This run uses the ASAP7 PDK with modified .lib files. The gates' delay, capacitance and power values were changed, so the results differ from those of the original ASAP7. The other PDK files (.lef, .gds, wire RC) are unchanged.

## src/rtl/hazard_pattern_decoder.sv

```systemverilog
// Receive-side monitor for the three-lamp hazard bus: classifies consecutive
// lamp patterns, locks onto a repeating mode and flags breaks in a locked stream.
module hazard_pattern_decoder #(
   parameter int LOCK_COUNT = 3
) (
   input  logic       clk,
   input  logic       reset_n,
   input  logic       sample_en,
   input  logic [2:0] lights,
   output logic [1:0] mode,
   output logic       locked,
   output logic       err
);

   localparam int CNT_W = $clog2(LOCK_COUNT + 1);
   localparam logic [CNT_W-1:0] LOCK_CNT = CNT_W'(LOCK_COUNT);
   localparam logic [CNT_W-1:0] ONE_CNT  = CNT_W'(1);

   typedef enum logic {UNLOCKED, LOCKED} state_t;

   state_t           state_q, state_d;
   logic [2:0]       prev_q, prev_d;
   logic             prev_valid_q, prev_valid_d;
   logic [1:0]       run_class_q, run_class_d;
   logic [CNT_W-1:0] run_cnt_q, run_cnt_d;
   logic [1:0]       mode_q, mode_d;
   logic             locked_q, locked_d;
   logic             err_q, err_d;

   logic             cls_valid;
   logic [1:0]       cls;
   logic [1:0]       run_class_n;
   logic [CNT_W-1:0] run_cnt_n;

   // Returns {valid, class}; the pair sets are disjoint so order does not matter.
   function automatic logic [2:0] classify(input logic [2:0] p, input logic [2:0] c);
      case ({p, c})
         6'b101_010, 6'b010_101:             classify = 3'b1_00;
         6'b001_010, 6'b010_100, 6'b100_001: classify = 3'b1_01;
         6'b100_010, 6'b010_001, 6'b001_100: classify = 3'b1_10;
         6'b000_000:                         classify = 3'b1_11;
         default:                            classify = 3'b0_00;
      endcase
   endfunction

   assign {cls_valid, cls} = classify(prev_q, lights);

   // Run update shared by both states; in LOCKED run_class equals mode, so a
   // foreign valid class naturally restarts the run at 1.
   always_comb begin
      run_class_n = run_class_q;
      run_cnt_n   = '0;
      if (cls_valid) begin
         if ((cls == run_class_q) && (run_cnt_q != '0)) begin
            run_cnt_n = (run_cnt_q == LOCK_CNT) ? LOCK_CNT : run_cnt_q + ONE_CNT;
         end else begin
            run_class_n = cls;
            run_cnt_n   = ONE_CNT;
         end
      end
   end

   always_comb begin
      state_d      = state_q;
      prev_d       = prev_q;
      prev_valid_d = prev_valid_q;
      run_class_d  = run_class_q;
      run_cnt_d    = run_cnt_q;
      mode_d       = mode_q;
      locked_d     = locked_q;
      err_d        = 1'b0;
      if (sample_en) begin
         prev_d       = lights;
         prev_valid_d = 1'b1;
         if (prev_valid_q && !((state_q == LOCKED) && cls_valid && (cls == mode_q))) begin
            if (state_q == LOCKED) begin
               err_d    = 1'b1;
               state_d  = UNLOCKED;
               locked_d = 1'b0;
            end
            run_class_d = run_class_n;
            run_cnt_d   = run_cnt_n;
            if (run_cnt_n == LOCK_CNT) begin
               state_d  = LOCKED;
               mode_d   = run_class_n;
               locked_d = 1'b1;
            end
         end
      end
   end

   always_ff @(posedge clk or negedge reset_n) begin
      if (!reset_n) begin
         state_q      <= UNLOCKED;
         prev_q       <= 3'b000;
         prev_valid_q <= 1'b0;
         run_class_q  <= 2'b00;
         run_cnt_q    <= '0;
         mode_q       <= 2'b11;
         locked_q     <= 1'b0;
         err_q        <= 1'b0;
      end else begin
         state_q      <= state_d;
         prev_q       <= prev_d;
         prev_valid_q <= prev_valid_d;
         run_class_q  <= run_class_d;
         run_cnt_q    <= run_cnt_d;
         mode_q       <= mode_d;
         locked_q     <= locked_d;
         err_q        <= err_d;
      end
   end

   assign mode   = mode_q;
   assign locked = locked_q;
   assign err    = err_q;

endmodule

```

## config.mk

```make
export PLATFORM = asap7
export DESIGN_NAME = hazard_pattern_decoder
export DESIGN_NICKNAME = d
export VERILOG_FILES = /design/src/rtl/hazard_pattern_decoder.sv
export SDC_FILE = /design/constraint.sdc
export NUM_CORES = 1
export LEC_CHECK = 0
export ABC_AREA = 1
export BUFFER_PORTS_ARGS = -buffer_cell BUFx2_ASAP7_75t_R
export CORE_MARGIN = 2
export CORE_UTILIZATION = 53
export CORNER = TC
export CTS_CLUSTER_SIZE = 10
export DETAILED_ROUTE_END_ITERATION = 6
export PLACE_DENSITY = 0.76
export REMOVE_ABC_BUFFERS = 1
export SLEW_MARGIN = 40
export SYNTH_ARGS = -nofsm -noshare
export SYNTH_HDL_FRONTEND = slang
export SYNTH_SLANG_ARGS = --single-unit
export TC_NLDM_LIB_FILES = /design/modified/asap7sc7p5t_AO_RVT_TT_nldm_211120.lib /design/modified/asap7sc7p5t_INVBUF_RVT_TT_nldm_220122.lib /design/modified/asap7sc7p5t_OA_RVT_TT_nldm_211120.lib /design/modified/asap7sc7p5t_SIMPLE_RVT_TT_nldm_211120.lib /design/modified/asap7sc7p5t_SEQ_RVT_TT_nldm_220123.lib
```

## constraint.sdc

```tcl
# times in ps, capacitances in fF
create_clock -name clk -period 334 [get_ports clk]
set_clock_uncertainty 20 [all_clocks]
set_input_delay 0 -clock clk [delete_from_list [all_inputs] [get_ports clk]]
set_output_delay 0 -clock clk [all_outputs]
set_load 5 [all_outputs]
```

## asap7_excerpts/config.mk

```make
# Some lines of asap7/config.mk
# The design's config.mk overrides what is set with ?=.
export DONT_USE_CELLS          = *x1p*_ASAP7* *xp*_ASAP7*
export DONT_USE_CELLS          += SDF* ICG*
export IO_PLACER_H             ?= M4
export IO_PLACER_V             ?= M5
export PLACE_DENSITY ?= 0.60
export MIN_ROUTING_LAYER       ?= M2
export MIN_CLK_ROUTING_LAYER   ?= M4
export MAX_ROUTING_LAYER       ?= M7
```

## asap7_excerpts/tech.lef

```lef
# Some lines of asap7/lef/asap7_tech_1x_201209.lef
LAYER M1
  TYPE ROUTING ;
  DIRECTION VERTICAL ;
  PITCH 0.036 ;
  WIDTH 0.018 ;
END M1
LAYER M2
  TYPE ROUTING ;
  DIRECTION HORIZONTAL ;
  WIDTH 0.018 ;
  PITCH 0.045 0.036 ;
END M2
LAYER M3
  TYPE ROUTING ;
  DIRECTION VERTICAL ;
  PITCH 0.036 ;
  WIDTH 0.018 ;
END M3
LAYER M4
  TYPE ROUTING ;
  DIRECTION HORIZONTAL ;
  PITCH 0.048 ;
  WIDTH 0.024 ;
END M4
LAYER M5
  TYPE ROUTING ;
  DIRECTION VERTICAL ;
  PITCH 0.048 ;
  WIDTH 0.024 ;
END M5
LAYER M6
  TYPE ROUTING ;
  DIRECTION HORIZONTAL ;
  PITCH 0.064 ;
  WIDTH 0.032 ;
END M6
LAYER M7
  TYPE ROUTING ;
  DIRECTION VERTICAL ;
  PITCH 0.064 ;
  WIDTH 0.032 ;
  TYPE ROUTING ;
  DIRECTION VERTICAL ;
END M7
# Some lines of asap7/lef/asap7sc7p5t_28_R_1x_220121a.lef
SITE asap7sc7p5t
  CLASS CORE ;
  SIZE 0.054 BY 0.270 ;
END asap7sc7p5t
```

## asap7_excerpts/setRC.tcl

```tcl
# Some lines of asap7/setRC.tcl
# Resistance in kohm and capacitance in fF, per um of wire. Final timing uses extracted values instead.
set_layer_rc -layer M2 -resistance 4.62311E-02 -capacitance 1.84542E-01
set_layer_rc -layer M3 -resistance 3.63251E-02 -capacitance 1.53955E-01
set_layer_rc -layer M4 -resistance 2.03083E-02 -capacitance 1.89434E-01
set_layer_rc -layer M5 -resistance 1.93005E-02 -capacitance 1.71593E-01
set_layer_rc -layer M6 -resistance 1.18619E-02 -capacitance 1.76146E-01
set_layer_rc -layer M7 -resistance 1.25311E-02 -capacitance 1.47030E-01
set_wire_rc -signal -resistance 3.23151E-02 -capacitance 1.73323E-01
set_wire_rc -clock -resistance 5.13971E-02 -capacitance 1.44549E-01
```

## asap7_excerpts/modified/cells.lib

```liberty
/* Modified .lib (not the original ASAP7 values) */
/* Excerpt of the modified library that the flow read. Cells: for some kinds of gate, the type with
   the most instances after synthesis of the first run. Some cells of the worst setup path after
   synthesis of the first run are included. Delay tables are given for some arcs of that path, cut
   to the rows and columns near its slews and loads. Of an arc's conditions, only those that set its
   delay on the path are kept. Further tables are examples, with their first few index points only.
   All files have the units and conditions of the first. Other cells, attributes and tables are
   omitted. */
/* /design/modified/asap7sc7p5t_AO_RVT_TT_nldm_211120.lib (modified) */
library (asap7sc7p5t_AO_RVT_TT_nldm_211120) {
  delay_model : table_lookup;
  capacitive_load_unit (1,ff);
  leakage_power_unit : "1pW";
  time_unit : "1ps";
  voltage_unit : "1V";
  nom_voltage : 0.7;
  lu_table_template (delay_template_7x7_x1) {
    variable_1 : input_net_transition;
    variable_2 : total_output_net_capacitance;
  }
  power_lut_template (power_template_7x7_x1) {
    variable_1 : input_transition_time;
    variable_2 : total_output_net_capacitance;
  }
  cell (AOI21x1_ASAP7_75t_R) {
    area : 0.11664;
    leakage_power () {
      value : 132.037;
    }
    pin (Y) {
      direction : output;
      function : "(!A1 * !B) + (!A2 * !B)";
      max_capacitance : 23.04;
      timing () {
        related_pin : "B";
        timing_sense : negative_unate;
        timing_type : combinational;
        when : "(A1 * !A2)";
        cell_rise (delay_template_7x7_x1) {
          index_1 ("5, 10, 20");
          index_2 ("1.44, 2.88");
          values ( \
            "13.8282, 19.7853", \
            "15.4352, 21.4324", \
            "18.8193, 24.7477" \
          );
        }
      }
      internal_power () {
        related_pin : "B";
        when : "(!A1 * !A2)";
        rise_power (power_template_7x7_x1) {
          index_1 ("5, 10, 20");
          index_2 ("0.36, 0.72, 1.44");
          values ( \
            "0.294242, 0.298821, 0.304407", \
            "0.287578, 0.293272, 0.298424", \
            "0.287274, 0.287203, 0.288991" \
          );
        }
      }
    }
    pin (A1) {
      direction : input;
      capacitance : 0.979018;
    }
    pin (A2) {
      direction : input;
      capacitance : 0.847694;
    }
    pin (B) {
      direction : input;
      capacitance : 0.998246;
    }
  }
}
/* /design/modified/asap7sc7p5t_INVBUF_RVT_TT_nldm_220122.lib (modified) */
library (asap7sc7p5t_INVBUF_RVT_TT_nldm_211120) {
  lu_table_template (delay_template_7x7_x1) {
    variable_1 : input_net_transition;
    variable_2 : total_output_net_capacitance;
  }
  cell (BUFx6f_ASAP7_75t_R) {
    area : 0.1458;
    leakage_power () {
      value : 474.756;
    }
    pin (Y) {
      direction : output;
      function : "A";
      max_capacitance : 184.32;
      timing () {
        related_pin : "A";
        timing_sense : positive_unate;
        timing_type : combinational;
        cell_rise (delay_template_7x7_x1) {
          index_1 ("5, 10, 20");
          index_2 ("2.88, 5.76, 11.52");
          values ( \
            "18.8018, 21.9013, 27.3445", \
            "21.0175, 24.1106, 29.5616", \
            "25.2486, 28.3292, 33.7576" \
          );
        }
      }
    }
    pin (A) {
      direction : input;
      capacitance : 0.974325;
    }
  }
  cell (INVx1_ASAP7_75t_R) {
    area : 0.04374;
    leakage_power () {
      value : 72.1339;
    }
    pin (Y) {
      direction : output;
      function : "!A";
      max_capacitance : 46.08;
    }
    pin (A) {
      direction : input;
      capacitance : 0.42775;
    }
  }
  cell (INVx2_ASAP7_75t_R) {
    area : 0.05832;
    pin (Y) {
      direction : output;
      function : "!A";
      max_capacitance : 92.16;
      timing () {
        related_pin : "A";
        timing_sense : negative_unate;
        timing_type : combinational;
        cell_rise (delay_template_7x7_x1) {
          index_1 ("10, 20, 40, 80");
          index_2 ("1.44, 2.88");
          values ( \
            "9.43846, 12.7536", \
            "12.6206, 16.8939", \
            "16.9505, 22.8952", \
            "22.8284, 31.0566" \
          );
        }
      }
    }
    pin (A) {
      direction : input;
      capacitance : 0.823039;
    }
  }
}
/* /design/modified/asap7sc7p5t_SIMPLE_RVT_TT_nldm_211120.lib (modified) */
library (asap7sc7p5t_SIMPLE_RVT_TT_nldm_211120) {
  lu_table_template (delay_template_7x7_x1) {
    variable_1 : input_net_transition;
    variable_2 : total_output_net_capacitance;
  }
  power_lut_template (power_template_7x7_x1) {
    variable_1 : input_transition_time;
    variable_2 : total_output_net_capacitance;
  }
  cell (AND2x2_ASAP7_75t_R) {
    area : 0.08748;
    leakage_power () {
      value : 265.121;
    }
    pin (Y) {
      direction : output;
      function : "(A * B)";
      max_capacitance : 92.16;
    }
    pin (A) {
      direction : input;
      capacitance : 0.376994;
    }
    pin (B) {
      direction : input;
      capacitance : 0.410531;
    }
  }
  cell (AND3x4_ASAP7_75t_R) {
    area : 0.20412;
    pin (Y) {
      direction : output;
      function : "(A * B * C)";
      max_capacitance : 184.32;
      timing () {
        related_pin : "B";
        timing_sense : positive_unate;
        timing_type : combinational;
        cell_rise (delay_template_7x7_x1) {
          index_1 ("10, 20, 40");
          index_2 ("2.88, 5.76, 11.52");
          values ( \
            "27.6985, 31.8008, 38.6068", \
            "30.1424, 34.229, 41.0363", \
            "34.4247, 38.5267, 45.4312" \
          );
        }
      }
    }
    pin (A) {
      direction : input;
      capacitance : 0.776031;
    }
    pin (B) {
      direction : input;
      capacitance : 0.743218;
    }
    pin (C) {
      direction : input;
      capacitance : 0.768137;
    }
  }
  cell (NAND2x1_ASAP7_75t_R) {
    area : 0.08748;
    leakage_power () {
      value : 138.678;
    }
    pin (Y) {
      direction : output;
      function : "(!A) + (!B)";
      max_capacitance : 46.08;
      timing () {
        related_pin : "A";
        timing_sense : negative_unate;
        timing_type : combinational;
        cell_rise (delay_template_7x7_x1) {
          index_1 ("20, 40, 80");
          index_2 ("1.44, 2.88");
          values ( \
            "22.3179, 29.2598", \
            "30.1312, 38.2528", \
            "41.4685, 52.303" \
          );
        }
      }
    }
    pin (A) {
      direction : input;
      capacitance : 0.802048;
    }
    pin (B) {
      direction : input;
      capacitance : 0.802168;
    }
  }
  cell (NOR2x1_ASAP7_75t_R) {
    area : 0.08748;
    leakage_power () {
      value : 91.9103;
    }
    pin (Y) {
      direction : output;
      function : "(!A * !B)";
      max_capacitance : 46.08;
      timing () {
        related_pin : "B";
        timing_sense : negative_unate;
        timing_type : combinational;
        cell_fall (delay_template_7x7_x1) {
          index_1 ("10, 20, 40");
          index_2 ("0.72, 1.44, 2.88");
          values ( \
            "9.1515, 11.6571, 16.6092", \
            "11.7989, 14.9824, 20.0657", \
            "15.4311, 19.7701, 26.4663" \
          );
        }
      }
      internal_power () {
        related_pin : "B";
        rise_power (power_template_7x7_x1) {
          index_1 ("5, 10, 20");
          index_2 ("0.72, 1.44, 2.88");
          values ( \
            "0.230362, 0.234877, 0.238121", \
            "0.223058, 0.230005, 0.231932", \
            "0.218044, 0.221745, 0.225858" \
          );
        }
      }
    }
    pin (A) {
      direction : input;
      capacitance : 0.710966;
    }
    pin (B) {
      direction : input;
      capacitance : 0.722198;
    }
  }
  cell (OR2x2_ASAP7_75t_R) {
    area : 0.08748;
    leakage_power () {
      value : 190.736;
    }
    pin (Y) {
      direction : output;
      function : "(A) + (B)";
      max_capacitance : 92.16;
      timing () {
        related_pin : "A";
        timing_sense : positive_unate;
        timing_type : combinational;
        cell_rise (delay_template_7x7_x1) {
          index_1 ("5, 10, 20");
          index_2 ("1.44, 2.88, 5.76");
          values ( \
            "20.5591, 24.3079, 31.0141", \
            "22.5194, 26.2859, 32.9952", \
            "26.2612, 29.9791, 36.6855" \
          );
        }
      }
    }
    pin (A) {
      direction : input;
      capacitance : 0.385105;
    }
    pin (B) {
      direction : input;
      capacitance : 0.395781;
    }
  }
  cell (TIEHIx1_ASAP7_75t_R) {
    area : 0.04374;
    leakage_power () {
      value : 0.780381;
    }
    pin (H) {
      direction : output;
      function : "1";
    }
  }
  cell (XOR2x2_ASAP7_75t_R) {
    area : 0.16038;
    leakage_power () {
      value : 272.796;
    }
    pin (Y) {
      direction : output;
      function : "(A * !B) + (!A * B)";
      max_capacitance : 92.16;
      timing () {
        related_pin : "A";
        timing_sense : positive_unate;
        timing_type : combinational;
        when : "!B";
        cell_rise (delay_template_7x7_x1) {
          index_1 ("5, 10, 20");
          index_2 ("1.44, 2.88, 5.76");
          values ( \
            "20.6056, 24.1002, 30.0894", \
            "21.6847, 25.1769, 31.166", \
            "23.6855, 27.1614, 33.1297" \
          );
        }
      }
    }
    pin (A) {
      direction : input;
      capacitance : 0.709044;
    }
    pin (B) {
      direction : input;
      capacitance : 0.748464;
    }
  }
}
/* /design/modified/asap7sc7p5t_SEQ_RVT_TT_nldm_220123.lib (modified) */
library (asap7sc7p5t_SEQ_RVT_TT_nldm_220123) {
  lu_table_template (delay_template_7x7) {
    variable_1 : input_net_transition;
    variable_2 : total_output_net_capacitance;
  }
  power_lut_template (passive_power_template_7x1) {
    variable_1 : input_transition_time;
  }
  cell (DFFASRHQNx1_ASAP7_75t_R) {
    area : 0.37908;
    leakage_power () {
      value : 337.609;
    }
    pin (QN) {
      direction : output;
      function : "IQN";
      max_capacitance : 46.08;
      timing () {
        related_pin : "CLK";
        timing_sense : non_unate;
        timing_type : rising_edge;
        cell_fall (delay_template_7x7) {
          index_1 ("5, 10");
          index_2 ("2.88, 5.76");
          values ( \
            "65.8718, 79.0324", \
            "67.5665, 80.727" \
          );
        }
      }
    }
    pin (CLK) {
      direction : input;
      capacitance : 0.45827;
      internal_power () {
        when : "(!D * !RESETN * !SETN * !QN)";
        rise_power (passive_power_template_7x1) {
          index_1 ("5, 10");
          values ( \
            "0.307066, 0.303724" \
          );
        }
      }
    }
    pin (D) {
      direction : input;
      capacitance : 0.556062;
    }
    pin (RESETN) {
      direction : input;
      capacitance : 0.732392;
    }
    pin (SETN) {
      direction : input;
      capacitance : 1.06866;
    }
    ff (IQN,IQNN) {
      clear : "!SETN";
      clocked_on : "CLK";
      next_state : "!D";
      preset : "!RESETN";
    }
  }
}
```

The following results are with the modified .lib, not the original.
# --- Use of the excerpt's cells after synthesis of the first run ---
synth_cell_usage:
  columns: ["cell_type", "count", "area_um2"]
  rows:
  - ["NOR2x1", 23, 2.012]
  - ["INVx1", 15, 0.656]
  - ["DFFASRHQNx1", 13, 4.928]
  - ["AOI21x1", 12, 1.400]
  - ["NAND2x1", 12, 1.050]
  - ["INVx2", 6, 0.350]
  - ["XOR2x2", 2, 0.321]
  - ["BUFx6f", 2, 0.292]
  - ["AND2x2", 2, 0.175]
  - ["AND3x4", 1, 0.204]
  - ["OR2x2", 1, 0.087]
  - ["TIEHIx1", 1, 0.044]
  - ["other types (10)", 24, 3.091]
  - ["all cells", 114, 14.609]

# --- Cell delays on the worst setup path before layout of the first run ---
# Ideal clock, no wire load.
synth_path_start:
  path_kind: "reg2reg"
  launch_clock_arrival_ps: 0.0
synth_path_arcs:
  columns: ["cell_type", "pins", "edges", "input_transition_ps", "fanout", "load_fF", "arc_delay_ps", "t_out_ps"]
  rows:
  - ["DFFASRHQNx1", "CLK to QN", "rise to fall", 0.0, 5, 4.51, 71.6, 71.6]
  - ["INVx2", "A to Y", "fall to rise", 47.6, 2, 1.52, 18.4, 90.1]
  - ["NOR2x1", "B to Y", "rise to fall", 20.8, 1, 0.77, 12.2, 102.3]
  - ["NAND2x1", "A to Y", "fall to rise", 20.5, 2, 1.57, 23.1, 125.4]
  - ["NOR2x1", "B to Y", "rise to fall", 26.8, 1, 1.00, 14.4, 139.8]
  - ["AOI21x1", "B to Y", "fall to rise", 19.4, 2, 1.54, 19.0, 158.8]
  - ["AND3x4", "B to Y", "rise to rise", 23.7, 4, 2.93, 31.0, 189.8]
  - ["NOR2x1", "B to Y", "rise to fall", 14.4, 1, 0.98, 11.3, 201.2]
  - ["AOI21x1", "A1 to Y", "fall to rise", 18.3, 5, 3.57, 25.8, 226.9]
  - ["INVx1", "A to Y", "rise to fall", 39.8, 4, 3.31, 29.7, 256.7]
  - ["NOR2x1", "B to Y", "fall to rise", 34.5, 1, 0.68, 14.7, 271.3]
  - ["NOR2x1", "A to Y", "rise to fall", 17.6, 1, 0.82, 13.4, 284.7]
  - ["INVx2", "A to Y", "fall to rise", 13.3, 1, 0.56, 8.3, 293.0]
synth_path_end:
  arrival_time_ps: 293.0
  required_time_ps: 295.8
  slack_ps: 2.8

The following results are with the modified .lib, not the original.
==> results of run 1 <==
state kept, by name, summed over array words and instances (netlist names):
register and flops:
err 1, run_cnt_q 2, prev_q 3, locked 1, prev_valid_q 1, run_class_q 2
mode 2, state_q 1
worst max path at each step:
stage / slack [ps] / to / start
after floorplan: -35 / locked / prev_q[2]
after global placement: 2 / locked / prev_q[1]
after detailed placement: -0.5 / locked / prev_q[1]
after CTS: -4 / locked / prev_q[1]
after global routing: -24 / locked / prev_q[1]
final: -9 / locked / prev_q[1]
report_power, final:
group          switching (µW)  internal [µW]  total (µW)
combinational            37.3           27.5        64.8
sequential               7.99           52.9        60.9
clock                    14.4           10.5        24.9
total                    59.6           90.9         151
per-stage QoR:
step                      util, %  cells  power, µW  hold WS [ps]
after global routing         74.4    195        158          2.89
after global placement       67.0    172        122         -2.60
final                        74.4    195        151          3.89
after detailed placement     67.0    172        123         -2.56
after CTS                    72.7    191        150          1.38
after floorplan                 -    123        109         -46.1
layer usage:
| layer | GRT usage [%] | up-vias | routed length (µm) |
|---|---|---|---|
| M1 | - | 426 | - |
| M2 | 9.04 | 586 | 106 |
| M3 | 7.59 | 55 | 134 |
| M4 | 1.26 | 7 | 27 |
| M5 | 1.27 | 0 | 5 |
| M6 | 0 | 0 | 0 |
| M7 | 0 | - | 0 |
area by class of cell:
class                   count  share of cell area, %
repair buffers             32                   13.5
inverters                  21                   5.45
multi-input cells          76                   44.4
flip-flops and latches     13                   26.3
well taps                  36                   5.60
tie cells                  13                   3.04
clock buffers               4                   1.71
layout by cell type, fill, tap and decap left out:
master       netlist  layout
BUFx2              1      26
NOR2x1            23      22
INVx1             15      14
DFFASRHQNx1       13      13
TIEHIx1            1      13
NAND2x1           12      12
AOI21x1           12      12
BUFx3              0       8
INVx2              6       7
AO21x1             7       7
NOR3x1             6       6
NAND3x1            3       3
NOR2x2             1       2
XOR2x2             2       2
AO21x2             2       2
AND2x2             2       2
NAND2x2            1       1
NOR3x2             1       1
AND3x4             1       1
OR3x1              1       1
OR2x2              1       1
AND3x1             1       1
BUFx4              0       1
BUFx6f             2       1
worst max-delay path: stages (launching register included):
cell	delay, ps
DFFASRHQNx1	84
INVx2	21
NOR2x1	14
NAND2x1	23
AOI21x1	18
NOR2x2	18
XOR2x2	28
AOI21x1	15
AOI21x1	20
BUFx6f	32
AOI21x1	13
NOR2x1	12
INVx2	8
cell families after synthesis:
family                 synth area share [%]
AO/OA/AOI/OAI                          15.2
XOR/XNOR                               2.20
buffers and inverters                  9.38
flip-flops                             33.7
other                                 0.299
AND/OR/NAND/NOR                        39.2
repair_timing:
item | CTS | global route
resized for setup | 0 | 3
setup endpoints to repair | 6 | 9
setup buffers | 1 | 3
hold buffers | 14 | 0
pin swaps | 2 | 1
hold endpoints to repair | 17 | 0
gates cloned | 0 | 1
==> impl_metrics.tcl, run 1 <==
set metrics [dict create \
    fin_nets 166 \
    die_x_um 9.25 \
    cp-end-kind "register" \
    die_h_um 9.25 \
    outcome "complete, but fails checks" \
    synth.distinct_cells 22 \
    place_ws_ps -0.513 \
    cts-root-buf "BUFx2" \
    first_pass_iters 2 \
    critPathKind "register to register" \
    numCtsBuffers 3 \
    ant_nets 0 \
    fin_crit_sh_pct 103 \
    wl_um 273 \
    syn_area_um2 14.6 \
    viasPerCell 5.51 \
    clkLatencyLatePin_ps 54 \
    hold_end "prev_q[1]" \
    drc 0 \
    synthDominantCellAreaShare_pct 33.7 \
    grt_usage_pct 3.95 \
    report.final.slew_viol_count 0 \
    path_clk_slew_ps 31 \
    layout_setup_ws_ps -9.15 \
    tritoncts "done" \
    gp_congestion 0.494 \
    hpwl_um 191 \
    start_kind "register" \
    slew_headroom_pct 75.0 \
    clk_path_buf_depth 2 \
    yosys-top-cells-area "DFFASRHQNx1, NOR2x1, AOI21x1" \
    hold_viol 0 \
    overflow 0 \
    final.fill_count 120 \
    arrival_ps 361 \
    vdd_drop_max_mv 4.42 \
    timing.rr.end "locked" \
    hp-class "input pin to register" \
    tightest_slew_ps 80.0 \
    hold_depth 4 \
    cellPowerDensity_nw_per_um2 8040 \
    drv_cap 0 \
    grt_pass1_wl_um 450 \
    yosys-top-cells-count "NOR2x1, INVx1, DFFASRHQNx1, AOI21x1, NAND2x1" \
    area_growth_syn_to_layout_pct 28.2 \
    r2r_start "prev_q[1]" \
    yosys.area.top_type "DFFASRHQNx1" \
    avgRoutedWirePerCell_um 1.40 \
    diodes 0 \
    synth.avg_cell_area_um2 0.128 \
    cp_max_fo 5 \
    setup_violations 8 \
    finalSetupTns_ps -46.1 \
    r2r_setup_slack_ps -9 \
    clock-sinks 13 \
    dpl_cell_area_um2 16.9 \
    synth_ff_type "DFFASRHQNx1" \
    drt-initial-drc-count 7 \
    violations "negative setup slack" \
    rr_worst_depth 12 \
    fin_area_um2 18.7 \
    synth_warnings 1 \
    cts-htree-levels 1 \
    io_buffers 9 \
    synth-seq-cells 13 \
    core_area_um2 25.2 \
    vias 1074 \
    seqCellArea_um2 4.93 \
    initial_core_util_pct 58.0 \
    layout-drive-gt1-share_pct 34.6 \
    die-area_um2 85.6 \
    max_freq_ghz 2.91 \
    grt_pass1_vias 985 \
    post-route-min-period_ps 343 \
    yosysMostFrequentCell "NOR2x1" \
    yosysSeqAreaShare_pct 33.7 \
    multi_input_area_um2 8.33 \
    row_count 18 \
    power_leakage_uw 0.0154 \
    ios 10 \
    grt_max_degree 14 \
    hold_path.startpoint "sample_en" \
    syn_inst 114 \
    async_flop_share_pct 100 \
    cp_data_required_time_ps 352 \
    rsz0062_at_grt "yes" \
]
Power figures use the tool's default switching activity.
==> run 2, diff against run 1 <==
--- a/config.mk
+++ b/config.mk
@@ -8,14 +8,15 @@
 export ABC_AREA = 1
 export BUFFER_PORTS_ARGS = -buffer_cell BUFx2_ASAP7_75t_R
 export CORE_MARGIN = 2
-export CORE_UTILIZATION = 53
+export CORE_UTILIZATION = 47
 export CORNER = TC
 export CTS_CLUSTER_SIZE = 10
 export DETAILED_ROUTE_END_ITERATION = 6
-export PLACE_DENSITY = 0.76
+export PLACE_DENSITY = 0.69
 export REMOVE_ABC_BUFFERS = 1
 export SLEW_MARGIN = 40
 export SYNTH_ARGS = -nofsm -noshare
 export SYNTH_HDL_FRONTEND = slang
 export SYNTH_SLANG_ARGS = --single-unit
 export TC_NLDM_LIB_FILES = /design/modified/asap7sc7p5t_AO_RVT_TT_nldm_211120.lib /design/modified/asap7sc7p5t_INVBUF_RVT_TT_nldm_220122.lib /design/modified/asap7sc7p5t_OA_RVT_TT_nldm_211120.lib /design/modified/asap7sc7p5t_SIMPLE_RVT_TT_nldm_211120.lib /design/modified/asap7sc7p5t_SEQ_RVT_TT_nldm_220123.lib
+export TNS_END_PERCENT = 10
The following results are with the modified .lib, not the original.
==> impl_metrics.tcl, run 2 (synthesis results as in run 1) <==
set metrics [dict create \
    outcome "complete, but fails checks" \
    violations "negative setup slack" \
    die-area_um2 91.7 \
    ant_nets 0 \
    grt_max_degree 14 \
    initial_core_util_pct 49.1 \
    critPathKind "register to register" \
    slew_headroom_pct 76.4 \
    clkPwrFrac_pct 16.6 \
    place_ws_ps -1.61 \
    tightest_slew_ps 75.5 \
    viasPerCell 5.20 \
    hpwl_um 192 \
    mostFrequentLayoutCells "BUFx2, NOR2x1, INVx1, DFFASRHQNx1, TIEHIx1" \
    die_x_um 9.58 \
    max_freq_ghz 2.95 \
    report.final.slew_viol_count 0 \
    overflow 0 \
    row_count 20 \
    cp-end-kind "register" \
    arrival_ps 356 \
    tritoncts "done" \
    drt-initial-drc-count 9 \
    start_kind "register" \
    layout-drive-gt1-share_pct 34.2 \
    wl_um 244 \
    critPathMaxStageDelay_ps 83 \
    final_common_cell "BUFx2" \
    first_pass_iters 3 \
    cp_max_fo 11 \
    finalSetupTns_ps -7.66 \
    whs_ps 5.70 \
    largest_register_ffs 3 \
    fin_nets 165 \
    post-route-min-period_ps 339 \
    path_common_cell "AOI21x1" \
    cts-root-buf "BUFx2" \
    crit_family "flip-flops" \
    pwr-share-comb_pct 42.2 \
    cts-htree-levels 1 \
    power_leakage_uw 0.0153 \
    vdd_drop_max_mv 3.19 \
    fin_crit_sh_pct 102 \
    vias 1030 \
    grt_pass1_vias 1022 \
    rsz0062_at_grt "yes" \
    grt_pass1_wl_um 416 \
    ios 10 \
    worst-path-buf-inv 3 \
    path_clk_slew_ps 31 \
    area_growth_syn_to_layout_pct 28.4 \
    r2r_start "prev_q[2]" \
    clkLatencyLatePin_ps 53 \
    die_h_um 9.58 \
    swShare_pct 39.5 \
    avgRoutedWirePerCell_um 1.23 \
    setup_violations 4 \
    seqPwrFrac_pct 41.2 \
    drc 0 \
    gp_congestion 0.522 \
    hold_viol 0 \
    cellPowerDensity_nw_per_um2 7930 \
    hold_path.startpoint "lights[1]" \
    grt_usage_pct 3.50 \
    p_sw_uw 58.8 \
    clock-sinks 13 \
    drv_cap 0 \
    path_cells "INVx2 > NOR2x1 > NAND2x1 > AOI21x1 > NOR2x2 > XOR2x2 > AOI21x1 > AOI21x1 > BUFx6f > AOI21x1 > NOR2x1 > INVx2" \
    cp-startpoint "prev_q[2]" \
    power.internal_uw 90.1 \
    hp-class "input pin to register" \
    power_uw 149 \
    slowest_stage "DFFASRHQNx1" \
    clk_path_buf_depth 2 \
    layout_setup_ws_ps -5.12 \
    numCtsBuffers 3 \
    regMostFlops "prev_q" \
    io_buffers 9 \
    core_area_um2 29.7 \
    diodes 0 \
    cp_data_required_time_ps 351 \
]
-- run 2: final timing paths --
kind	end	slack [ps]	cells past startpoint
worst max-delay path	locked	-5	12
worst min-delay path	prev_q[1]	6	4
worst max register to register	locked	-5	12
worst min register to register	prev_valid_q	33	1
max in group asynchronous	mode[1]	232	5
min in group asynchronous	run_cnt_q[0]	15	5
-- run 2: final cells by class --
cell class / instances / area, µm²
Inverter: 21 / 1.02
Timing Repair Buffer: 31 / 2.43
Tap cell: 40 / 1.17
Sequential cell: 13 / 4.93
Multi-Input combinational cell: 76 / 8.33
Clock buffer: 4 / 0.321
Fill cell: 170 / 11.0
Tie cell: 13 / 0.569
-- run 2: power groups by stage --
| stage | sequential (µW) | clock [µW] | combinational, µW |
|---|---|---|---|
| CTS | 61.4 | 25.3 | 64.0 |
| global placement | 62.7 | 0 | 59.8 |
| detailed placement | 62.6 | 0 | 60.6 |
| global route | 61.9 | 27.1 | 66.6 |
| floorplan | 61.4 | 0 | 47.6 |
| finish | 61.4 | 24.7 | 62.8 |
-- run 2: metal layers --
layer | wire [µm] | vias up | global-route usage (%)
M5 | 15 | 0 | 1.84
M2 | 80 | 553 | 6.25
M1 | - | 424 | -
M3 | 130 | 41 | 7.71
M4 | 17 | 12 | 1.18
M6 | 0 | 0 | 0
M7 | 0 | - | 0
-- run 2: tightest hold or removal path, stage by stage --
cell and delay, ps:
BUFx2 24, BUFx2 27, AO21x1 21, BUFx2 23
-- run 2: stage by stage --
step | instance area (µm²) | util (%) | cells
final | 18.8 | 63.1 | 198
after global routing | 18.8 | 63.1 | 198
after CTS | 18.8 | 63.1 | 198
after detailed placement | 17.1 | 57.5 | 177
after global placement | 17.1 | 57.5 | 177
after floorplan | 14.8 | - | 123
-- run 2: what timing repair did --
item,4_1_cts,5_1_grt
endpoints found under the hold margin,17,0
cloned,0,0
pin swaps,4,2
setup buffers,3,0
setup endpoints to repair,5,8
hold buffers,14,0
gates resized for setup,2,0
